[config.mk]
export PLATFORM = ihp-sg13g2
export DESIGN_NAME = instr_queue
export DESIGN_NICKNAME = d
export VERILOG_FILES = /design/src/rtl/instr_queue_pkg.sv /design/src/rtl/instr_queue.sv
export SDC_FILE = /design/constraint.sdc
export NUM_CORES = 1
export LEC_CHECK = 0
export BUFFER_PORTS_ARGS = -buffer_cell sg13g2_buf_1
export CAP_MARGIN = 30
export CORE_ASPECT_RATIO = 0.9
export CORE_MARGIN = 20
export CORE_UTILIZATION = 35
export CTS_BUF_LIST = sg13g2_buf_16
export DETAILED_ROUTE_END_ITERATION = 16
export GPL_ROUTABILITY_DRIVEN = 0
export HOLD_SLACK_MARGIN = 0.08
export PLACE_DENSITY = 0.61
export SLEW_MARGIN = 20
export SYNTH_ARGS = -nofsm -noshare
export SYNTH_HDL_FRONTEND = slang
export SYNTH_SLANG_ARGS = --single-unit
[constraint.sdc]
create_clock -name clk -period 1.3 [get_ports clk]
set_clock_uncertainty 0.15 [all_clocks]
set_input_delay 0.26 -clock clk [delete_from_list [all_inputs] [get_ports clk]]
set_output_delay 0.26 -clock clk [all_outputs]
set_load 0.005 [all_outputs]
[src/rtl/instr_queue_pkg.sv]
// -----------------------------------------------------------------------------
// instr_queue_pkg
//   Shared constants and types for the fetch-to-decode instruction queue.
//   DATA_WIDTH : width of instruction words and addresses.
//   IQ_DEPTH   : default queue depth for the top-level instantiation.
//   iq_entry_t : one buffered fetch word {instruction, address, pc_plus_4}.
// -----------------------------------------------------------------------------
package instr_queue_pkg;

  localparam int DATA_WIDTH = 32;
  localparam int IQ_DEPTH   = 4;

  typedef struct packed {
    logic [DATA_WIDTH-1:0] instruction;
    logic [DATA_WIDTH-1:0] address;
    logic [DATA_WIDTH-1:0] pc_plus_4;
  } iq_entry_t;

endpackage

[src/rtl/instr_queue.sv]
// -----------------------------------------------------------------------------
// instr_queue
//   First-word-fall-through queue between FETCH and DECODE. Buffers up to
//   DEPTH fetched words, raises fetch_stall when full and empties on flush.
//
//   Ports
//     clk                      in   rising-edge clock
//     reset                    in   asynchronous, active-low reset
//     flush                    in   synchronous clear, highest priority
//     instruction_in           in   fetched instruction word
//     instruction_address_in   in   PC of the word
//     pc_plus_4_in             in   PC+4 of the word
//     instruction_valid_in     in   push request from FETCH
//     decode_ready             in   decode accepts the head entry
//     instruction_out          out  head instruction (0 when empty)
//     instruction_address_out  out  head PC (0 when empty)
//     pc_plus_4_out            out  head PC+4 (0 when empty)
//     instruction_valid_out    out  queue non-empty
//     fetch_stall              out  queue full
//     count                    out  occupancy 0..DEPTH
//     overflow_err             out  sticky: push attempted while full
// -----------------------------------------------------------------------------
module instr_queue
  import instr_queue_pkg::*;
#(
  parameter int DEPTH = IQ_DEPTH
) (
  input  logic                  clk,
  input  logic                  reset,
  input  logic                  flush,
  input  logic [DATA_WIDTH-1:0] instruction_in,
  input  logic [DATA_WIDTH-1:0] instruction_address_in,
  input  logic [DATA_WIDTH-1:0] pc_plus_4_in,
  input  logic                  instruction_valid_in,
  input  logic                  decode_ready,
  output logic [DATA_WIDTH-1:0] instruction_out,
  output logic [DATA_WIDTH-1:0] instruction_address_out,
  output logic [DATA_WIDTH-1:0] pc_plus_4_out,
  output logic                  instruction_valid_out,
  output logic                  fetch_stall,
  output logic [$clog2(DEPTH):0] count,
  output logic                  overflow_err
);

  localparam int PTR_W = $clog2(DEPTH);
  localparam logic [PTR_W:0] FULL_COUNT = DEPTH[PTR_W:0];

  iq_entry_t       mem [DEPTH];
  logic [PTR_W-1:0] wr_ptr_reg;
  logic [PTR_W-1:0] rd_ptr_reg;
  logic [PTR_W:0]   count_reg;
  logic             overflow_reg;

  logic      full;
  logic      empty;
  logic      push;
  logic      pop;
  iq_entry_t wr_entry;
  iq_entry_t head_entry;

  assign full  = (count_reg == FULL_COUNT);
  assign empty = (count_reg == '0);

  // Full queue refuses the push even if decode pops in the same cycle.
  assign push = instruction_valid_in && !full;
  assign pop  = !empty && decode_ready;

  assign wr_entry = '{instruction: instruction_in,
                      address:     instruction_address_in,
                      pc_plus_4:   pc_plus_4_in};

  // Storage. Contents are cleared on reset only to keep simulation X-free;
  // nothing downstream depends on them while the queue is empty.
  always_ff @(posedge clk or negedge reset) begin
    if (!reset) begin
      for (int i = 0; i < DEPTH; i++) begin
        mem[i] <= '0;
      end
    end else if (push && !flush) begin
      mem[wr_ptr_reg] <= wr_entry;
    end
  end

  // Pointers and occupancy. DEPTH is a power of two so pointer wrap is the
  // natural overflow of the PTR_W-bit increment.
  always_ff @(posedge clk or negedge reset) begin
    if (!reset) begin
      wr_ptr_reg <= '0;
      rd_ptr_reg <= '0;
      count_reg  <= '0;
    end else if (flush) begin
      wr_ptr_reg <= '0;
      rd_ptr_reg <= '0;
      count_reg  <= '0;
    end else begin
      if (push) begin
        wr_ptr_reg <= wr_ptr_reg + 1'b1;
      end
      if (pop) begin
        rd_ptr_reg <= rd_ptr_reg + 1'b1;
      end
      if (push && !pop) begin
        count_reg <= count_reg + 1'b1;
      end else if (pop && !push) begin
        count_reg <= count_reg - 1'b1;
      end
    end
  end

  // Sticky overflow: survives flush, cleared only by reset.
  always_ff @(posedge clk or negedge reset) begin
    if (!reset) begin
      overflow_reg <= 1'b0;
    end else if (instruction_valid_in && full) begin
      overflow_reg <= 1'b1;
    end
  end

  // Head is forced to zero when empty so stale storage never leaks out,
  // including the instant an asynchronous reset clears the count.
  assign head_entry = empty ? '0 : mem[rd_ptr_reg];

  assign instruction_out         = head_entry.instruction;
  assign instruction_address_out = head_entry.address;
  assign pc_plus_4_out           = head_entry.pc_plus_4;
  assign instruction_valid_out   = !empty;
  assign fetch_stall             = full;
  assign count                   = count_reg;
  assign overflow_err            = overflow_reg;

endmodule

=== Yosys cells after proc, flatten, opt, wreduce, memory -nomap -nowiden ===
Index checks and enable logic that the tools add are counted.

* $add $sub $neg: 4
* $lt $le $gt $ge: 3
* Eq/ne operators: 1
* Muxes and demuxes: 14
* Bitwise operators: 2
* Reduce and logical (&&, ||, !) cells: 16

{| class="wikitable"
|+ Operator list
! operator !! count
|-
| $bwmux W384 || 1
|-
| $mux W96 || 4
|-
| $bmux W96 S2 || 1
|-
| $demux W96 S2 || 1
|-
| $mux W3 || 3
|-
| $mux W2 || 4
|-
| $logic_and A1 B1 Y1 || 7
|-
| $ge A3 B3 Y1 const B || 2
|-
| $not A2 Y3 || 2
|-
| $logic_not A1 Y1 || 5
|-
| $add A2 B1 Y2 const B || 2
|-
| $reduce_bool A2 Y1 || 2
|-
| $add A3 B1 Y3 const B || 1
|-
| $eq A3 B3 Y1 const B || 1
|-
| $logic_not A3 Y1 || 1
|-
| $lt A3 B1 Y1 const B || 1
|-
| $reduce_bool A3 Y1 || 1
|-
| $sub A3 B1 Y3 const B || 1
|}

* Register bits: 392
* Bits of input ports: 101
* Output and inout bits: 102
* Word-level logic and storage cells: 56

=== Longest topological paths before layout ===
Gate-level depths: netlist of the first run.

* Word-level depth: 8
* Gate-level depth with buffers: 9
* Mapped depth without buffers: 5

=== Worst setup path after synthesis of the first run ===
No wires, ideal clock.

* Path type: register to register
* Start point: register count_reg[0] (netlist: count[0])
* End point: register mem[150] (netlist bit)
* Library setup time: 0.118 ns
* Data arrival time: 1.018 ns
* Path slack: 0.015 ns
* Cell stages (with the launch flop): 10
* Period minus slack after synthesis: 1.285 ns
* Cells stage by stage: dfrbpq_1 -> buf_16 -> nor2_2 -> nand2_2 -> inv_4 -> or4_1 -> buf_8 -> buf_16 -> buf_16 -> mux2_1

* Longest elaborated chain between the ends: 4

{| class="wikitable"
|+ RTL lines
! element !! line !! text
|-
| start, declared || instr_queue.sv:51 || <nowiki>logic [PTR_W:0] count_reg;</nowiki>
|-
| start signal, assigned || instr_queue.sv:103 || <nowiki>count_reg <= count_reg + 1'b1;</nowiki>
|-
| start signal, assigned || instr_queue.sv:105 || <nowiki>count_reg <= count_reg - 1'b1;</nowiki>
|-
| $eq A3 B3 Y1 || instr_queue.sv:61 || <nowiki>assign full = (count_reg == FULL_COUNT);</nowiki>
|-
| via fetch_stall || instr_queue.sv:40 || <nowiki>output logic fetch_stall,</nowiki>
|-
| $logic_not A1 Y1 || instr_queue.sv:65 || <nowiki>assign push = instruction_valid_in && !full;</nowiki>
|-
| $logic_and A1 B1 Y1 || instr_queue.sv:65 ||
|-
| $logic_and A1 B1 Y1 || instr_queue.sv:79 || <nowiki>end else if (push && !flush) begin</nowiki>
|-
| end signal, assigned by index || instr_queue.sv:80 || <nowiki>mem[wr_ptr_reg] <= wr_entry;</nowiki>
|-
| end, declared || instr_queue.sv:48 || <nowiki>iq_entry_t mem [DEPTH];</nowiki>
|}

The timed path passes the listed nets, and every way through them passes these cells.
A chain may end at the register's enable or synchronous reset.

=== Worst setup path after layout of the first run ===
* Start point: register rd_ptr_reg[0]
* End point: output port instruction_out[23]

* Longest elaborated chain between the ends: 5

{| class="wikitable"
|+ RTL lines
! element !! line !! text
|-
| start, declared || instr_queue.sv:50 || <nowiki>logic [PTR_W-1:0] rd_ptr_reg;</nowiki>
|-
| start signal, assigned || instr_queue.sv:100 || <nowiki>rd_ptr_reg <= rd_ptr_reg + 1'b1;</nowiki>
|-
| $not A2 Y3 (not written as such) || instr_queue.sv:121 || <nowiki>assign head_entry = empty ? '0 : mem[rd_ptr_reg];</nowiki>
|-
| $bmux W96 S2 || instr_queue.sv:121 ||
|-
| $mux W96 (not written as such) (2 in a row) || instr_queue.sv:121 ||
|-
| $mux W96 || instr_queue.sv:121 ||
|-
| end, declared || instr_queue.sv:36 || <nowiki>output logic [DATA_WIDTH-1:0] instruction_out,</nowiki>
|}

No other way between the ends. The select of a mux whose other input is x is not followed.

==> flow_summary.json, run 1 <==
{
  "run_status": "complete, but fails checks",
  "violations": "setup timing",
  "rows": 75,
  "design_area_um2": 43500,
  "arrival_ns": 1.18,
  "initial_core_util_pct": 35.8,
  "cpMostUsedCell": "buf_8",
  "ys_warn_count": 1,
  "io-pin-count": 203,
  "drtPass1Iterations": 4,
  "crit_buf_inv": 3,
  "root_buffer": "buf_16",
  "cts_tree": "built",
  "rsz0062_at_grt": "true",
  "finalCriticalPeriod_ns": 1.59,
  "fp.dieW_um": 362,
  "mostFrequentLayoutCell": "dfrbpq_1",
  "clock_latency_ns": 0.29,
  "cp_max_fo": 7,
  "path_clk_slew_ns": 0.03,
  "required_ns": 0.89,
  "ant_nets": 0,
  "first_global_vias": 12400,
  "setup_viol": 167,
  "hold_violations": 0,
  "slew_viol_final": 0,
  "maxSlewHeadroom_pct": 90.1,
  "largest_reg_flops": 384,
  "grt-ovfl-total": 0,
  "wl_metal2_mm": 33.0,
  "endpoint_kind": "primary output",
  "drc": 0,
  "core-area_um2": 91200,
  "grt_usage_pct": 6.88,
  "layout_common_cells": "387 x dfrbpq_1, 378 x mux2_1, 222 x buf_1",
  "cpPeakStageDelay_ns": 0.29,
  "fin_nets": 1758,
  "critPathSlowestCell": "mux4_1",
  "syn_avg_cell_area_um2": 29.7,
  "post-route-period-util_pct": 123,
  "worstMarginPinSlew_ns": 0.249,
  "cts.htree.levels": 3,
  "wl_metal4_um": 266,
  "netlist_area_um2": 32700,
  "ys_seq_area_share_pct": 58.8,
  "wl_per_cell_um": 38.1,
  "clockBufferDepth": 3,
  "viasPerCell": 6.39,
  "min_path_type": "flip-flop to flip-flop",
  "max_freq_ghz": 0.628,
  "fin_ws_ns": -0.293,
  "final.setup.tns_ns": -26.48,
  "max-vdd-ir-drop_mv": 9.95,
  "die_y_um": 330,
  "dpl.hpwl_mm": 47.0,
  "critPathLaunchType": "flip-flop",
  "p_per_area_nw_per_um2": 871,
  "ys_ff_latch": 392,
  "drt_iter0_markers": 318,
  "wirelength_mm": 63.3,
  "area_delta_synth_final_pct": 33.2,
  "numCtsBuffers": 58,
  "die_area_um2": 119000,
  "critical_path_class": "flip-flop to primary output",
  "nWellTaps": 0,
  "path_cells": "buf_8 > buf_8 > mux4_1 > and2_1 > buf_1",
  "drv.max_cap_violation_count": 0,
  "drive_above_1_share_pct": 21.1,
  "vias": 10600,
  "syn_inst": 1099,
  "syn-num-nets": 1200,
  "grt_start_max_net_pins": 9,
  "critical_path.top_delay_family": "buffers and inverters",
  "total_leakage_power_uw": 3.45,
  "route.metal3.wl_mm": 30.1,
  "portBuffers": 202,
  "num_antenna_cells": 0,
  "finish.utilization_pct": 47.7,
  "grt_pass1_wl_mm": 95.0,
  "antenna_found_initial": 0,
  "clock_sinks": 392,
  "yosys.cell_types.count": 33,
  "dpl_cell_area_um2": 36400,
  "pre_cts_slack_ns": -0.169,
  "drv_fanout": 0
}
==> what timing repair did <==
| item | CTS | global route |
|---|---|---|
| cloned | 0 | 0 |
| gates resized for setup | 131 | 99 |
| hold buffers | 97 | 0 |
| endpoints found under the setup margin | 184 | 463 |
| setup buffers | 24 | 24 |
| pin swaps | 35 | 7 |
| hold endpoints to repair | 387 | 0 |
==> cell type report <==
| class | count | area [µm²] |
|---|---|---|
| Timing Repair Buffer | 582 | 9350 |
| Inverter | 4 | 29.0 |
| Fill cell | 4774 | 47700 |
| Multi-Input combinational cell | 619 | 12000 |
| Clock buffer | 65 | 2950 |
| Sequential cell | 392 | 19200 |
==> worst reg2reg max path, stage delays in order, from the launching register on <==
cell	delay, ns
dfrbpq_2	0.18
buf_2	0.08
nor2_2	0.04
nand2_2	0.06
inv_4	0.03
or4_1	0.26
buf_2	0.14
buf_16	0.10
buf_16	0.10
mux2_1	0.13
==> per-layer routing <==
| layer | share of wire, % | track usage, % |
|---|---|---|
| Metal5 | 0 | 0 |
| Metal4 | 0.42 | 0 |
| Metal3 | 48 | 12.0 |
| Metal2 | 52 | 15.9 |
==> final timing paths <==
check	cells after the start	to	start	slack, ns
worst max register to register	9	mem[137]	count[0]	-0.07
worst max-delay path	5	instruction_out[23]	rd_ptr_reg[0]	-0.29
worst min register to register	1	overflow_err	overflow_err	0.13
max in group asynchronous	5	mem[159]	reset	0.33
min in group asynchronous	2	mem[268]	reset	0.28
worst min-delay path	1	overflow_err	overflow_err	0.13
==> cells in the mapped netlist (all sizes together) <==
| library cell | count | share of area [%] |
|---|---|---|
| buf | 84 | 4.5 |
| nor4 | 3 | 0.13 |
| or3 | 2 | 0.089 |
| and3 | 2 | 0.078 |
| o21ai | 2 | 0.056 |
| xnor2 | 1 | 0.044 |
| dfrbpq | 392 | 59 |
| mux4 | 96 | 11 |
| nand4 | 2 | 0.067 |
| nand2 | 5 | 0.12 |
| inv | 4 | 0.089 |
| nor3 | 2 | 0.056 |
| or4 | 1 | 0.044 |
| and2 | 99 | 2.8 |
| nand3 | 2 | 0.056 |
| nor2b | 1 | 0.028 |
| a21oi | 4 | 0.11 |
| xor2 | 2 | 0.089 |
| nand3b | 1 | 0.039 |
| nor2 | 6 | 0.16 |
| nand2b | 3 | 0.083 |
| mux2 | 384 | 21 |
| a21o | 1 | 0.039 |
==> stage by stage <==
step	total power (µW)	hold slack (ns)	cells
5_1_grt	39100	0.149	1662
6_report	37900	0.133	1662
4_1_cts	37900	0.118	1644
3_5_place_dp	26500	0.126	1458
2_1_floorplan	24700	0.123	1099
3_3_place_gp	26400	0.120	1456
==> power breakdown <==
part           switching, µW  total [µW]  internal [µW]
clock                   3650       10900           7260
sequential              1120       21800          20700
combinational           1570        5170           3600
==> logic make-up after synthesis <==
logic type             Yosys count  synth area share (%)
flip-flops                     392                  58.8
AO/OA/AOI/OAI                    7                 0.206
buffers and inverters           88                  4.58
AND/OR/NAND/NOR                129                  3.70
multiplexers                   480                  32.6
XOR/XNOR                         3                 0.133
Power figures use the tool's default switching activity.
==> run 2: changes to the inputs <==
--- a/config.mk
+++ b/config.mk
@@ -5,6 +5,7 @@
 export SDC_FILE = /design/constraint.sdc
 export NUM_CORES = 1
 export LEC_CHECK = 0
+export ABC_AREA = 1
 export BUFFER_PORTS_ARGS = -buffer_cell sg13g2_buf_1
 export CAP_MARGIN = 30
 export CORE_ASPECT_RATIO = 0.9
==> flow_summary.json, run 2 <==
{
  "clockBufferDepth": 3,
  "violations": "setup timing",
  "synthTopCellsByCount": "483 x o21ai_1, 392 x dfrbpq_1, 389 x nand2_1",
  "netlist_area_um2": 35400,
  "drv.max_cap_violation_count": 0,
  "drive_above_1_share_pct": 25.4,
  "antenna_found_initial": 0,
  "cp.depth": 9,
  "post-synth-top-count-cell": "o21ai_1",
  "cpMostUsedCell": "buf_16",
  "clock_latency_ns": 0.29,
  "mostFrequentLayoutCell": "o21ai_1",
  "p_per_area_nw_per_um2": 1050,
  "wl_per_cell_um": 29.2,
  "power.total_uw": 53300,
  "min_path_type": "flip-flop to flip-flop",
  "post-route-period-util_pct": 126,
  "first_global_vias": 17200,
  "syn_avg_cell_area_um2": 16.5,
  "fin_ws_ns": -0.343,
  "cts_tree": "built",
  "cpPeakStageDelay_ns": 0.20,
  "grt_start_max_net_pins": 9,
  "core-area_um2": 99900,
  "hold_path_depth": 2,
  "syn_inst": 2144,
  "dpl_cell_area_um2": 39300,
  "critical_path_class": "flip-flop to primary output",
  "syn-num-nets": 2245,
  "io-pin-count": 203,
  "ys_ff_latch": 392,
  "die_y_um": 342,
  "hold_violations": 0,
  "grt-ovfl-total": 0,
  "critPathSlowestCell": "dfrbpq_2",
  "critical_path.top_delay_family": "buffers and inverters",
  "layout_common_cells": "483 x o21ai_1, 387 x dfrbpq_1, 346 x nand2_1",
  "num_antenna_cells": 0,
  "setup_viol": 330,
  "synth_top_area_share_pct": 54.3,
  "drtPass1Iterations": 4,
  "grt_pass1_wl_mm": 121,
  "drc": 0,
  "rows": 79,
  "yosys-top-cells-area": "dfrbpq_1 54%, o21ai_1 12%, nand2_1 8.0%",
  "critPathLaunchType": "flip-flop",
  "finalCriticalPeriod_ns": 1.64,
  "rsz0062_at_grt": "true",
  "run_status": "complete, but fails checks",
  "ys_warn_count": 1,
  "max_freq_ghz": 0.608,
  "portBuffers": 202,
  "slew_viol_final": 0,
  "reg2regPathDepth": 10,
  "maxSlewHeadroom_pct": 89.1,
  "pre_cts_slack_ns": -0.427,
  "fp.dieW_um": 375,
  "cts.htree.levels": 3,
  "final.setup.tns_ns": -39.35,
  "total_leakage_power_uw": 3.61,
  "drt_iter0_markers": 899,
  "die_area_um2": 128000,
  "worstMarginPinSlew_ns": 0.272,
  "synth_ff_type": "dfrbpq_1",
  "wl_metal2_mm": 47.5,
  "ant_nets": 0,
  "path_clk_slew_ns": 0.02,
  "initial_core_util_pct": 35.4,
  "yosys.cell_types.count": 22,
  "fillers": 5346,
  "crit_buf_inv": 6,
  "required_ns": 0.89,
  "root_buffer": "buf_16",
  "synth_top_area_cell": "dfrbpq_1",
  "vias": 17100,
  "area_delta_synth_final_pct": 43.1,
  "wirelength_mm": 82.3,
  "endpoint_kind": "primary output",
  "nWellTaps": 0,
  "finish.utilization_pct": 50.7,
  "design_area_um2": 50600,
  "drv_fanout": 0,
  "cp_max_fo": 7,
  "fin_nets": 2918,
  "max-vdd-ir-drop_mv": 18.2,
  "path_cells": "inv_4 > buf_16 > buf_16 > buf_16 > buf_16 > nand2b_1 > nand3_1 > a21oi_2 > buf_2",
  "viasPerCell": 6.07,
  "clock_sinks": 392,
  "arrival_ns": 1.23,
  "grt_usage_pct": 7.84,
  "dpl.hpwl_mm": 58.6,
  "largest_reg_flops": 384,
  "ys_seq_area_share_pct": 54.3,
  "wl_metal4_mm": 2.00,
  "numCtsBuffers": 58,
  "route.metal3.wl_mm": 32.8
}
run 2: kinds of logic after synthesis:
family          synth area share [%]
flops                           54.3
compound gates                  17.4
simple gates                    16.1
buf+inv                         12.1
xor+xnor                      0.0410
run 2: layout make-up:
class                      count  area (µm²)  area share [%]
sequential                   392       19200            37.9
timing repair buffer         776       14600            28.9
multi-input combinational   1385       12700            25.1
clock buffer                  65        2950            5.82
inverter                     204        1130            2.23
run 2: path summary, 6_finish.rpt:
kind                          startpoint             endpoint  slack (ns)
setup / recovery           rd_ptr_reg[0]  instruction_out[16]       -0.34
min in group asynchronous          reset             mem[373]        0.33
max in group asynchronous          reset             count[0]        0.15
setup reg to reg                count[0]             mem[348]       -0.16
hold / removal                  mem[245]             mem[245]        0.13
hold reg to reg                 mem[245]             mem[245]        0.13
run 2: metrics by stage:
step,hold slack [ns],cells
final,0.133,2822
after global placement,0.124,2609
after global routing,0.0959,2822
after CTS,0.0840,2791
after floorplan,0.112,2144
after detailed placement,0.124,2615
run 2: what timing repair did:
item / 4_1_cts / 5_1_grt
setup buffers: 19 / 33
gates cloned: 0 / 0
pin swaps: 94 / 116
hold buffers: 95 / 0
endpoints found under the hold margin: 356 / 0
resized for setup: 307 / 391
endpoints found under the setup margin: 400 / 486
run 2: layer usage:
| metal | vias to the layer above | track usage (%) | part of all wire [%] |
|---|---|---|---|
| Metal3 | 365 | 11.8 | 40 |
| Metal1 | 8706 | - | - |
| Metal4 | 4 | 0.0692 | 2.4 |
| Metal5 | - | 0 | 0.041 |
| Metal2 | 8068 | 20.3 | 58 |
run 2: worst min-delay path, stage by stage, from the launching register on:
cell and delay, ns:
dfrbpq_1 0.17, nand2_1 0.04, o21ai_1 0.04
run 2: report_power, final:
group | internal, µW | total [µW] | switching, µW
combinational | 8780 | 16300 | 7570
clock | 7260 | 11000 | 3740
sequential | 24000 | 25900 | 1920
==> run 3: changes to the inputs <==
--- a/config.mk
+++ b/config.mk
@@ -8,7 +8,7 @@
 export ABC_AREA = 1
 export BUFFER_PORTS_ARGS = -buffer_cell sg13g2_buf_1
 export CAP_MARGIN = 30
-export CORE_ASPECT_RATIO = 0.9
+export CORE_ASPECT_RATIO = 1.4
 export CORE_MARGIN = 20
 export CORE_UTILIZATION = 35
 export CTS_BUF_LIST = sg13g2_buf_16
==> flow_summary.json, run 3 (synthesis results as in run 2) <==
{
  "hold_path_depth": 2,
  "grt_pass1_wl_mm": 121,
  "fp.dieW_um": 309,
  "clock_sinks": 392,
  "portBuffers": 202,
  "viasPerCell": 6.12,
  "largest_reg_flops": 384,
  "cp.depth": 9,
  "reg2regPathDepth": 13,
  "r2r_start": "count[0]",
  "comb_power_share_pct": 32.3,
  "core-area_um2": 99400,
  "area_delta_synth_final_pct": 48.3,
  "wirelength_mm": 81.8,
  "grt_start_max_net_pins": 9,
  "first_global_vias": 17400,
  "whs_endpoint": "mem[286]",
  "arrival_ns": 1.22,
  "die_area_um2": 129000,
  "cts_tree": "built",
  "drt_iter0_markers": 747,
  "required_ns": 0.89,
  "max_freq_ghz": 0.613,
  "grt_usage_pct": 7.90,
  "reg2reg_slack_ns": -0.25,
  "nWellTaps": 0,
  "design_area_um2": 52500,
  "vias": 17400,
  "drive_above_1_share_pct": 26.8,
  "rows": 98,
  "wl_metal2_mm": 45.3,
  "wl_metal4_mm": 2.62,
  "hold_path_startpoint": "mem[286]",
  "setup_viol": 494,
  "post-route-period-util_pct": 126,
  "endpoint_kind": "primary output",
  "swShare_pct": 24.5,
  "fin_nets": 2942,
  "cts.htree.levels": 3,
  "p_int_uw": 41100,
  "io-pin-count": 203,
  "hold_violations": 0,
  "multi_input_area_um2": 12800,
  "numCtsBuffers": 58,
  "pwr-share-seq_pct": 47.5,
  "ant_nets": 0,
  "root_buffer": "buf_16",
  "drv.max_cap_violation_count": 0,
  "drtPass1Iterations": 4,
  "cpPeakStageDelay_ns": 0.19,
  "p_per_area_nw_per_um2": 1040,
  "violations": "setup timing",
  "slew_viol_final": 0,
  "critPathLaunchType": "flip-flop",
  "fillers": 5136,
  "critical_path.top_delay_family": "buffers and inverters",
  "path_cells": "inv_4 > buf_16 > buf_16 > buf_16 > buf_2 > a21oi_2 > o21ai_1 > a21oi_1 > buf_2",
  "drv_fanout": 0,
  "grt-ovfl-total": 0,
  "max-vdd-ir-drop_mv": 18.8,
  "run_status": "complete, but fails checks",
  "cpMostUsedCell": "buf_16",
  "drc": 0,
  "maxSlewHeadroom_pct": 89.5,
  "mostFrequentLayoutCell": "o21ai_1",
  "fin_ws_ns": -0.332,
  "dpl.hpwl_mm": 57.2,
  "path_clk_slew_ns": 0.03,
  "critPathSlowestCell": "dfrbpq_2",
  "layout_common_cells": "483 x o21ai_1, 388 x dfrbpq_1, 347 x nand2_1",
  "clockPowerShare_pct": 20.1,
  "reg2reg_to": "mem[88]",
  "clockBufferDepth": 3,
  "antenna_found_initial": 0,
  "dpl_cell_area_um2": 39300,
  "clock_latency_ns": 0.30,
  "final.setup.tns_ns": -80.10,
  "worstMarginPinSlew_ns": 0.262,
  "initial_core_util_pct": 35.6,
  "wl_per_cell_um": 28.7,
  "min_path_type": "flip-flop to flip-flop",
  "fin_worst_hold_slack_ns": 0.132,
  "pre_cts_slack_ns": -0.343,
  "die_y_um": 416,
  "route.metal3.wl_mm": 33.9,
  "num_antenna_cells": 0,
  "p_sw_uw": 13400,
  "rsz0062_at_grt": "true",
  "cp_max_fo": 8,
  "critical_path_class": "flip-flop to primary output",
  "finalCriticalPeriod_ns": 1.63,
  "total_leakage_power_uw": 3.53,
  "ff_latch_area_um2": 19200,
  "crit_buf_inv": 6
}
run 3: cell count changes in the layout (fill, tap and decap cells not counted), moves of 3 or more:
cell and change:
a21oi_1 -11, a21oi_2 +11, buf_1 -16, buf_16 +31
buf_2 -15, buf_4 -7, buf_8 +28, dlygate4sd3_1 +3
run 3: metal layers:
metal	part of all wire, %	vias to the layer above	GRT usage [%]
Metal5	0.018	-	0
Metal4	3.2	2	0.0658
Metal3	41	393	12.0
Metal2	55	8262	20.3
Metal1	-	8764	-
run 3: power by group through the flow:
| stage | combinational, µW | clock, µW | sequential [µW] |
|---|---|---|---|
| 2_1_floorplan | 7420 | 0 | 25300 |
| 3_3_place_gp | 11900 | 0 | 25800 |
| 3_5_place_dp | 12100 | 0 | 25900 |
| 4_1_cts | 15700 | 11000 | 25800 |
| 5_1_grt | 19200 | 11500 | 26300 |
| 6_report | 17600 | 11000 | 25900 |
run 3: tightest hold or removal path: stages, from the launching register on:
cell and delay, ns:
dfrbpq_1 0.17, nand2_1 0.04, o21ai_1 0.04
run 3: layout make-up:
type	count	share of cell area [%]
inverters	204	2.15
multi-input cells	1385	24.4
flip-flops and latches	392	36.6
clock buffers	65	5.62
repair buffers	800	31.2
run 3: worst max path at each step:
| stage | end | from | slack, ns |
|---|---|---|---|
| floorplan | mem[120] | count[0] | 0.07 |
| detailed placement | instruction_address_out[0] | rd_ptr_reg[1] | -0.34 |
| global route | pc_plus_4_out[4] | rd_ptr_reg[0] | -0.49 |
| finish | instruction_address_out[2] | rd_ptr_reg[1] | -0.33 |
| CTS | instruction_address_out[1] | rd_ptr_reg[0] | -0.42 |
| global placement | mem[267] | instruction_valid_in | -0.25 |
run 3: timing repair:
action	CTS	global route
hold buffers	98	0
setup buffers	38	46
resized for setup	556	287
hold endpoints to repair	385	0
endpoints found under the setup margin	475	496
pin swaps	84	103
run 3: through the flow:
| step | std cells | util (%) | total power [µW] |
|---|---|---|---|
| 3_5_place_dp | 2610 | 39.6 | 38000 |
| 5_1_grt | 2846 | 52.8 | 56900 |
| 3_3_place_gp | 2603 | 39.5 | 37600 |
| 4_1_cts | 2811 | 49.8 | 52600 |
| 6_report | 2846 | 52.8 | 54500 |
| 2_1_floorplan | 2144 | - | 32700 |
